==> config.mk <==
export PLATFORM = asap7
export DESIGN_NAME = router_decap_ctrl
export DESIGN_NICKNAME = d
export VERILOG_FILES = /design/src/rtl/router_decap_ctrl.sv
export SDC_FILE = /design/constraint.sdc
export NUM_CORES = 1
export LEC_CHECK = 0
export BUFFER_PORTS_ARGS = -buffer_cell BUFx2_ASAP7_75t_R
export CAP_MARGIN = 20
export CELL_PAD_IN_SITES_DETAIL_PLACEMENT = 2
export CELL_PAD_IN_SITES_GLOBAL_PLACEMENT = 2
export CORE_ASPECT_RATIO = 1.1
export CORE_MARGIN = 1
export CORE_UTILIZATION = 35
export CORNER = TC
export DETAILED_ROUTE_END_ITERATION = 8
export GPL_TIMING_DRIVEN = 0
export PLACE_DENSITY = 0.92
export SLEW_MARGIN = 15
export SYNTH_ARGS = -nofsm -noshare
export SYNTH_HDL_FRONTEND = slang
export SYNTH_SLANG_ARGS = --single-unit
==> constraint.sdc <==
# times in ps, capacitances in fF
create_clock -name clk_i -period 500 [get_ports clk_i]
set_input_delay 125 -clock clk_i [delete_from_list [all_inputs] [get_ports clk_i]]
set_output_delay 125 -clock clk_i [all_outputs]
set_load 2 [all_outputs]
==> src/rtl/router_decap_ctrl.sv <==
// router_decap_ctrl
// Receive-side decapsulation for packets delivered to local output port 0.
// Pops a header flit, decodes dst/TTL/src/len, wins the memory write arbiter,
// then streams the payload flits into local memory starting at dst.
// Optional feature macro: DECAP_TTL_CHECK_EN. When defined, headers with
// TTL==0 are dropped: their payload is popped and discarded, then decode_err
// pulses.
module router_decap_ctrl #(
  parameter int AURORA_DATA_WIDTH      = 64,
  parameter int ADDR_WIDTH             = 10,
  parameter int NUMBER_PACKET          = 19,
  parameter int RECOGNIZE_ROUTER_WIDTH = 2
) (
  input  logic                         clk_i,
  input  logic                         rst_i,
  input  logic                         start_decap_pkt_i,
  input  logic                         fifo_empty_i,
  output logic                         fifo_rd_o,
  input  logic [AURORA_DATA_WIDTH-1:0] fifo_rdata_i,
  output logic                         arbiter_write_req_o,
  input  logic                         arbiter_write_gnt_i,
  output logic                         mem_we_o,
  output logic [ADDR_WIDTH-1:0]        mem_addr_o,
  output logic [AURORA_DATA_WIDTH-1:0] mem_wdata_o,
  output logic [ADDR_WIDTH-1:0]        dst_addr_arbiter_recv_o,
  output logic [8:0]                   header_pkt_recv_o,
  output logic                         decode_done_o,
  output logic                         decode_err_o
);

  localparam logic [4:0] MAX_LEN = 5'(NUMBER_PACKET - 1);

  typedef enum logic [3:0] {
    ST_IDLE     = 4'd0,
    ST_RD_HDR   = 4'd1,
    ST_DEC_HDR  = 4'd2,
    ST_ARB_REQ  = 4'd3,
    ST_RD_PLD   = 4'd4,
    ST_WR_PLD   = 4'd5,
    ST_DONE     = 4'd6,
    ST_DONE_ERR = 4'd7,
    ST_DROP     = 4'd8
  } state_e;

  state_e                         state_q, state_d;
  logic [4:0]                     beat_q, beat_d;
  logic [4:0]                     len_q, len_d;
  logic [ADDR_WIDTH-1:0]          dst_q, dst_d;
  logic [8:0]                     hdr_q, hdr_d;
  logic                           req_q, req_d;
  logic                           we_q, we_d;
  logic [ADDR_WIDTH-1:0]          addr_q, addr_d;
  logic [AURORA_DATA_WIDTH-1:0]   wdata_q, wdata_d;
  logic                           done_q, done_d;
  logic                           err_q, err_d;
  logic                           hdr_len_ok_s;
  logic                           last_beat_s;

  // Length field is legal only in 1..NUMBER_PACKET-1 (header flit on the bus in DEC_HDR).
  assign hdr_len_ok_s = (fifo_rdata_i[4:0] != 5'd0) && (fifo_rdata_i[4:0] <= MAX_LEN);
  assign last_beat_s  = ((beat_q + 5'd1) == len_q);

  // State register with synchronous reset; reset mid-packet simply abandons it.
  always_ff @(posedge clk_i) begin
    if (rst_i) begin
      state_q <= ST_IDLE;
    end else begin
      state_q <= state_d;
    end
  end

  // Next-state logic; pop states advance only when a pop actually happens.
  always_comb begin
    state_d = state_q;
    case (state_q)
      ST_IDLE: begin
        if (start_decap_pkt_i && !fifo_empty_i) state_d = ST_RD_HDR;
        else                                    state_d = ST_IDLE;
      end
      ST_RD_HDR: begin
        if (!fifo_empty_i) state_d = ST_DEC_HDR;
        else               state_d = ST_RD_HDR;
      end
      ST_DEC_HDR: begin
        if (!hdr_len_ok_s) begin
          state_d = ST_DONE_ERR;
`ifdef DECAP_TTL_CHECK_EN
        end else if (fifo_rdata_i[8:7] == 2'd0) begin
          state_d = ST_DROP;
`endif
        end else begin
          state_d = ST_ARB_REQ;
        end
      end
      ST_ARB_REQ: begin
        if (arbiter_write_gnt_i) state_d = ST_RD_PLD;
        else                     state_d = ST_ARB_REQ;
      end
      ST_RD_PLD: begin
        if (!fifo_empty_i) state_d = ST_WR_PLD;
        else               state_d = ST_RD_PLD;
      end
      ST_WR_PLD: begin
        if (last_beat_s) state_d = ST_DONE;
        else             state_d = ST_RD_PLD;
      end
      ST_DROP: begin
        if (!fifo_empty_i && last_beat_s) state_d = ST_DONE_ERR;
        else                              state_d = ST_DROP;
      end
      ST_DONE:     state_d = ST_IDLE;
      ST_DONE_ERR: state_d = ST_IDLE;
      default:     state_d = ST_IDLE;
    endcase
  end

  // Output/datapath next values; fifo_rd is the only combinational output.
  always_comb begin
    fifo_rd_o = 1'b0;
    beat_d    = beat_q;
    len_d     = len_q;
    dst_d     = dst_q;
    hdr_d     = hdr_q;
    addr_d    = addr_q;
    wdata_d   = wdata_q;
    we_d      = 1'b0;
    done_d    = (state_q == ST_DONE);
    err_d     = (state_q == ST_DONE_ERR);
    req_d     = (state_d == ST_ARB_REQ) || (state_d == ST_RD_PLD) || (state_d == ST_WR_PLD);
    case (state_q)
      ST_IDLE: begin
        beat_d = 5'd0;
      end
      ST_RD_HDR: begin
        fifo_rd_o = !fifo_empty_i;
      end
      ST_DEC_HDR: begin
        beat_d = 5'd0;
        len_d  = fifo_rdata_i[4:0];
        dst_d  = fifo_rdata_i[9 +: ADDR_WIDTH];
        hdr_d  = {fifo_rdata_i[8:7], fifo_rdata_i[5 +: RECOGNIZE_ROUTER_WIDTH], fifo_rdata_i[4:0]};
      end
      ST_RD_PLD: begin
        fifo_rd_o = !fifo_empty_i;
      end
      ST_WR_PLD: begin
        // Address wraps naturally at 2^ADDR_WIDTH.
        we_d    = 1'b1;
        addr_d  = dst_q + ADDR_WIDTH'(beat_q);
        wdata_d = fifo_rdata_i;
        beat_d  = beat_q + 5'd1;
      end
      ST_DROP: begin
        fifo_rd_o = !fifo_empty_i;
        if (!fifo_empty_i) beat_d = beat_q + 5'd1;
        else               beat_d = beat_q;
      end
      default: begin
        beat_d = beat_q;
      end
    endcase
  end

  // Registered outputs and packet context, all cleared by reset.
  always_ff @(posedge clk_i) begin
    if (rst_i) begin
      beat_q  <= 5'd0;
      len_q   <= 5'd0;
      dst_q   <= '0;
      hdr_q   <= 9'd0;
      req_q   <= 1'b0;
      we_q    <= 1'b0;
      addr_q  <= '0;
      wdata_q <= '0;
      done_q  <= 1'b0;
      err_q   <= 1'b0;
    end else begin
      beat_q  <= beat_d;
      len_q   <= len_d;
      dst_q   <= dst_d;
      hdr_q   <= hdr_d;
      req_q   <= req_d;
      we_q    <= we_d;
      addr_q  <= addr_d;
      wdata_q <= wdata_d;
      done_q  <= done_d;
      err_q   <= err_d;
    end
  end

  assign arbiter_write_req_o     = req_q;
  assign mem_we_o                = we_q;
  assign mem_addr_o              = addr_q;
  assign mem_wdata_o             = wdata_q;
  assign dst_addr_arbiter_recv_o = dst_q;
  assign header_pkt_recv_o       = hdr_q;
  assign decode_done_o           = done_q;
  assign decode_err_o            = err_q;

endmodule

After elaboration in Yosys (flattened, before gate mapping)
Cells that the tools add are included.
- input port bits: 69
- logic and storage cells: 51
- bits in registers: 111
- output and inout port bits: 98
- magnitude comparators: 1
- add/sub/neg operators: 2
- equal/unequal tests: 13
- reductions and logical operators: 12
- multiplexer cells: 12
- operators with widths (cell ; count):
    $pmux 4 s7 ; 1
    $eq 4x3->1 const B ; 6
    $pmux 5 s3 ; 1
    $eq 4x2->1 const B ; 3
    $add 10x5->10 ; 1
    $mux 3 ; 2
    $add 5x1->5 const B ; 1
    $eq 5x5->1 ; 1
    $le 5x5->1 const B ; 1
    $mux 5 ; 1
    $reduce_bool 5->1 ; 1
    $eq 4x1->1 const B ; 1
    $eq 4x4->1 const B ; 1
    $logic_not 4->1 ; 1
    $mux 1 ; 4
    $mux 2 ; 2
    $mux 4 ; 1
    $logic_and 1x1->1 ; 3
    $reduce_bool 3->1 ; 1
    $reduce_or 3->1 ; 1
    $logic_or 1x1->1 ; 2
    $ne 2x2->1 const B ; 1
    $reduce_and 2->1 ; 1
    $reduce_or 2->1 ; 1
    $logic_not 1->1 ; 1

Logic depth before layout (Yosys ltp)
- depth in word-level cells: 8
- gate-level depth with buffers: 9
- depth with buffers taken out: 8

Worst setup path before layout
No wires, ideal clock.
- path kind: reg2reg
- from: reg beat_q[1]
- to: reg addr_q[9] (netlist: mem_addr_o[9])
- data required time: 482.1 ps
- data arrival time: 315.5 ps
- cell stages (with the launch flop): 9
- clock period less this slack: 333.4 ps
- setup time: 17.9 ps
- buffers on the path: 0
- path slack: 166.6 ps
- path through: DFFHQNx1 > INVx1 > FAx1 > MAJx2 > MAJx2 > MAJx2 > OR5x1 > XNOR2x1 > OA21x2
- word-level cells in the longest chain between the ends: 1
- RTL lines (what ; RTL line ; text):
    from (decl) ; 46 ; logic [4:0] beat_q, beat_d;
    from (signal assigned) ; 178 ; beat_q <= beat_d;
    $add 10x5->10 ; 149 ; addr_d = dst_q + ADDR_WIDTH'(beat_q);
    to (signal assigned) ; 184 ; addr_q <= addr_d;
    to (decl) ; 52 ; logic [ADDR_WIDTH-1:0] addr_q, addr_d;
Every way passes these cells.
A chain may end at the register's enable or synchronous reset.

Worst setup path after layout
- from: reg state_q[0]
- to: out fifo_rd_o
- word-level cells in the longest chain between the ends: 3
- elaborated cells on any way between the ends: 5
- those cells by class: eq/ne: 3; mux: 1; reduce/logical: 1
- RTL lines (what ; RTL line ; text):
    from (decl) ; 45 ; state_e state_q, state_d;
    from (signal assigned) ; 68 ; state_q <= state_d;
    $eq 4x4->1 (tied with other cells) ; 130 ; case (state_q)
    $reduce_or 3->1 (no source line) * ; n/a ;
    $mux 1 * ; n/a ;
    to (decl) ; 18 ; output logic fifo_rd_o,
Mark *: on every way between the ends. The rest lies on a longest branch, timed or not.

==> flow_metrics.env <==
export IMPL_outcome="finished clean"
export IMPL_dp_hpwl_mm=1.53
export IMPL_cp_common_cell="BUFx2"
export IMPL_tns_ps=0
export IMPL_initial_utilization_pct=36.0
export IMPL_final_cell_count_no_fill=823
export IMPL_critical_path_required_ps=375
export IMPL_total_power_uw=467
export IMPL_remaining_drc_errors=0
export IMPL_finalCritPeriodShare_pct=79.8
export IMPL_setup_violations_final=0
export IMPL_clkTransAtPathRegs_ps=33
export IMPL_fmax_mhz=2510
export IMPL_routedWlPerCell_um=2.31
export IMPL_maxSlewViolCount=0
export IMPL_dieWidth_um=15.3
export IMPL_worstPathMaxFanout=10
export IMPL_power_switching_uw=129
export IMPL_wirelength_mm=1.91
export IMPL_synth_top_area_share_pct=45.4
export IMPL_clockBufferDepth=2
export IMPL_gr_total_overflow=0
export IMPL_final_nets=784
export IMPL_dp_cells=807
export IMPL_p_int_uw=338
export IMPL_core_area_um2=189
export IMPL_grt_usage_pct=9.00
export IMPL_cts_setup_buffers=0
export IMPL_crit_arrival_ps=274
export IMPL_power_frac_seq_pct=55.8
export IMPL_synth_area_um2=68.1
export IMPL_tightest_slew_ps=76.1
export IMPL_rsz0062_at_grt="no"
export IMPL_die_height_um=16.6
export IMPL_switching_share_pct=27.6
export IMPL_hold_ws_ps=65.8
export IMPL_comb_power_share_pct=12.7
export IMPL_cp_slowest_cell="DFFHQNx1"
export IMPL_fin_crit_ps=399
export IMPL_antenna_cells=0
export IMPL_clkSinkCount=106
export IMPL_drtIter0Drc=94
export IMPL_ys_seq_elements=106
export IMPL_cts_tree="done"
export IMPL_route_vias_total=5352
export IMPL_place_gp_congestion=0.570
export IMPL_syn_avg_cell_area_um2=0.127
export IMPL_io_buffers=165
export IMPL_clock_skew_ps=5.89
export IMPL_die_area_um2=255
export IMPL_n_fill_cell=1299
export IMPL_syn_num_nets=608
export IMPL_numCtsBuffers=9
export IMPL_drt_antenna_violating_nets=0
export IMPL_ctsResizeCount=0
export IMPL_ctsHoldBuffers=0
export IMPL_yosys_warnings=1
export IMPL_dr_pass1_iters=4
export IMPL_layout_drive_gt1_share_pct=48.4
export IMPL_grt_pass1_vias=5510
export IMPL_seq_area_frac_synth_pct=45.4
export IMPL_row_count=53
export IMPL_clock_latency_ps=69
export IMPL_grt_pass1_wl_mm=2.89
export IMPL_clockRootBuffer="BUFx4"
export IMPL_synth_top_area_cell="DFFHQNx1"
export IMPL_worstSetupPathType="reg -> out"
export IMPL_worst_setup_path_end_kind="output port"
export IMPL_hold_viol_final=0
export IMPL_viasPerCell=6.50
export IMPL_synthTopCellsByArea="DFFHQNx1 45%, AO21x1 9.1%, OA211x2 9.1%"
export IMPL_leakage_uw=0.0907
export IMPL_path_cells="BUFx2 -> XOR2x2 -> AO21x1 -> AND3x1 -> BUFx2"
export IMPL_grt_max_degree=20
export IMPL_htree_levels=3
export IMPL_critPathLaunchType="register"
export IMPL_clkPwrFrac_pct=31.4
export IMPL_vdd_drop_max_uv=1680
export IMPL_drv_cap=0
export IMPL_slowest_delay_ps=64
export IMPL_fin_util_pct=44.9
export IMPL_io_pins=167
export IMPL_min_delay_path_class="reg -> reg"
export IMPL_p_per_area_nw_per_um2=5490
export IMPL_synth_cells=536
export IMPL_synthToLayoutAreaGrowth_pct=24.9
export IMPL_ys_types=32
export IMPL_relSlewSlack_pct=76.2
path summary, 6_finish.rpt:
kind | start | endpoint | slack [ps] | depth (start not counted)
worst max-delay path | state_q[0] | fifo_rd_o | 101 | 5
worst min-delay path | mem_addr_o[6] | mem_addr_o[6] | 66 | 2
worst max register to register | beat_q[1] | mem_addr_o[9] | 148 | 8
worst min register to register | mem_addr_o[6] | mem_addr_o[6] | 66 | 2
through the flow:
stage	area (um^2)	worst slack, ps
2_1_floorplan	68.1	167
3_3_place_gp	83.3	152
3_5_place_dp	83.3	148
4_1_cts	85.1	100
5_1_grt	85.1	91.0
6_report	85.1	101
registers in the layout (all words and copies together), names as in the netlist:
name                     flops
arbiter_write_req_o          1
mem_wdata_o                 64
decode_err_o                 1
mem_we_o                     1
len_q                        4
mem_addr_o                  10
header_pkt_recv_o            5
dst_addr_arbiter_recv_o     10
beat_q                       5
state_q                      4
decode_done_o                1
layer usage:
metal | wire length (um) | global-route usage [%] | share of wire [%]
M3 | 918 | 18.6 | 48
M5 | 86 | 2.78 | 4.5
M4 | 158 | 3.05 | 8.3
M2 | 741 | 19.4 | 39
M6 | 0 | 0 | 0
M7 | 0 | 0 | 0
power by group through the flow:
| stage | logic, uW | registers (uW) | clock network (uW) |
|---|---|---|---|
| floorplan | 38.2 | 272 | 0 |
| global placement | 58.3 | 272 | 0 |
| detailed placement | 59.6 | 272 | 0 |
| CTS | 59.9 | 261 | 148 |
| global route | 62.4 | 261 | 155 |
| finish | 59.5 | 261 | 147 |
cells in the final DEF (no fill, tap or decap), types with 2 or more instances in the layout:
cell type / n
AND2x2: 5
AND3x1: 9
AND4x1: 2
AO21x1: 71
AOI21x1: 3
BUFx2: 200
BUFx3: 3
BUFx4: 9
BUFx6f: 2
DFFHQNx1: 106
FAx1: 3
INVx1: 109
INVx2: 2
INVx5: 2
INVx8: 3
MAJx2: 3
NAND2x1: 37
NAND3x1: 2
NOR2x1: 4
OA211x2: 53
OA21x2: 49
OAI21x1: 3
OR3x1: 8
OR4x1: 3
OR5x1: 3
XNOR2x1: 3
XNOR2x2: 9
XOR2x2: 3
layout make-up:
cell class | instances | area (um^2) | area share, %
Tap cell | 106 | 3.09 | 3.63
Sequential cell | 106 | 30.9 | 36.3
Timing Repair Buffer | 165 | 12.0 | 14.1
Buffer | 39 | 3.03 | 3.56
Inverter | 111 | 4.88 | 5.74
Clock inverter | 5 | 0.642 | 0.754
Clock buffer | 11 | 1.20 | 1.41
Multi-Input combinational cell | 280 | 29.3 | 34.4
Yosys cell counts, drive strengths merged:
library cell,n
AOI211,1
OR4,3
NOR2,5
XNOR2,12
OR5,3
OA211,53
AO32,1
AND5,1
AND4,2
FA,3
AND3,9
NAND3,2
AOI221,1
OR2,1
AND2,5
NAND2,37
DFFHQN,106
BUF,39
OA21,49
AO21,71
OA31,1
OAI21,3
INV,111
OR3,8
MAJ,3
AOI21,3
XOR2,3
worst max-delay path: cells and delay by family (launching register included):
family	cells	cell delay, ps
buffers and inverters	2	59
AOI/OAI and AO/OA	1	18
xor gates and xnor gates	1	38
DFF	1	64
and+or+nand+nor	1	25
cells by family after synthesis:
group,after synthesis,share of synthesized area [%]
buffers and inverters,150,11.6
xor gates and xnor gates,15,3.60
DFF,106,45.4
and+or+nand+nor,76,10.3
AOI/OAI and AO/OA,183,27.6
adders and majority gates,6,1.48
Power figures use the tool's default switching activity.
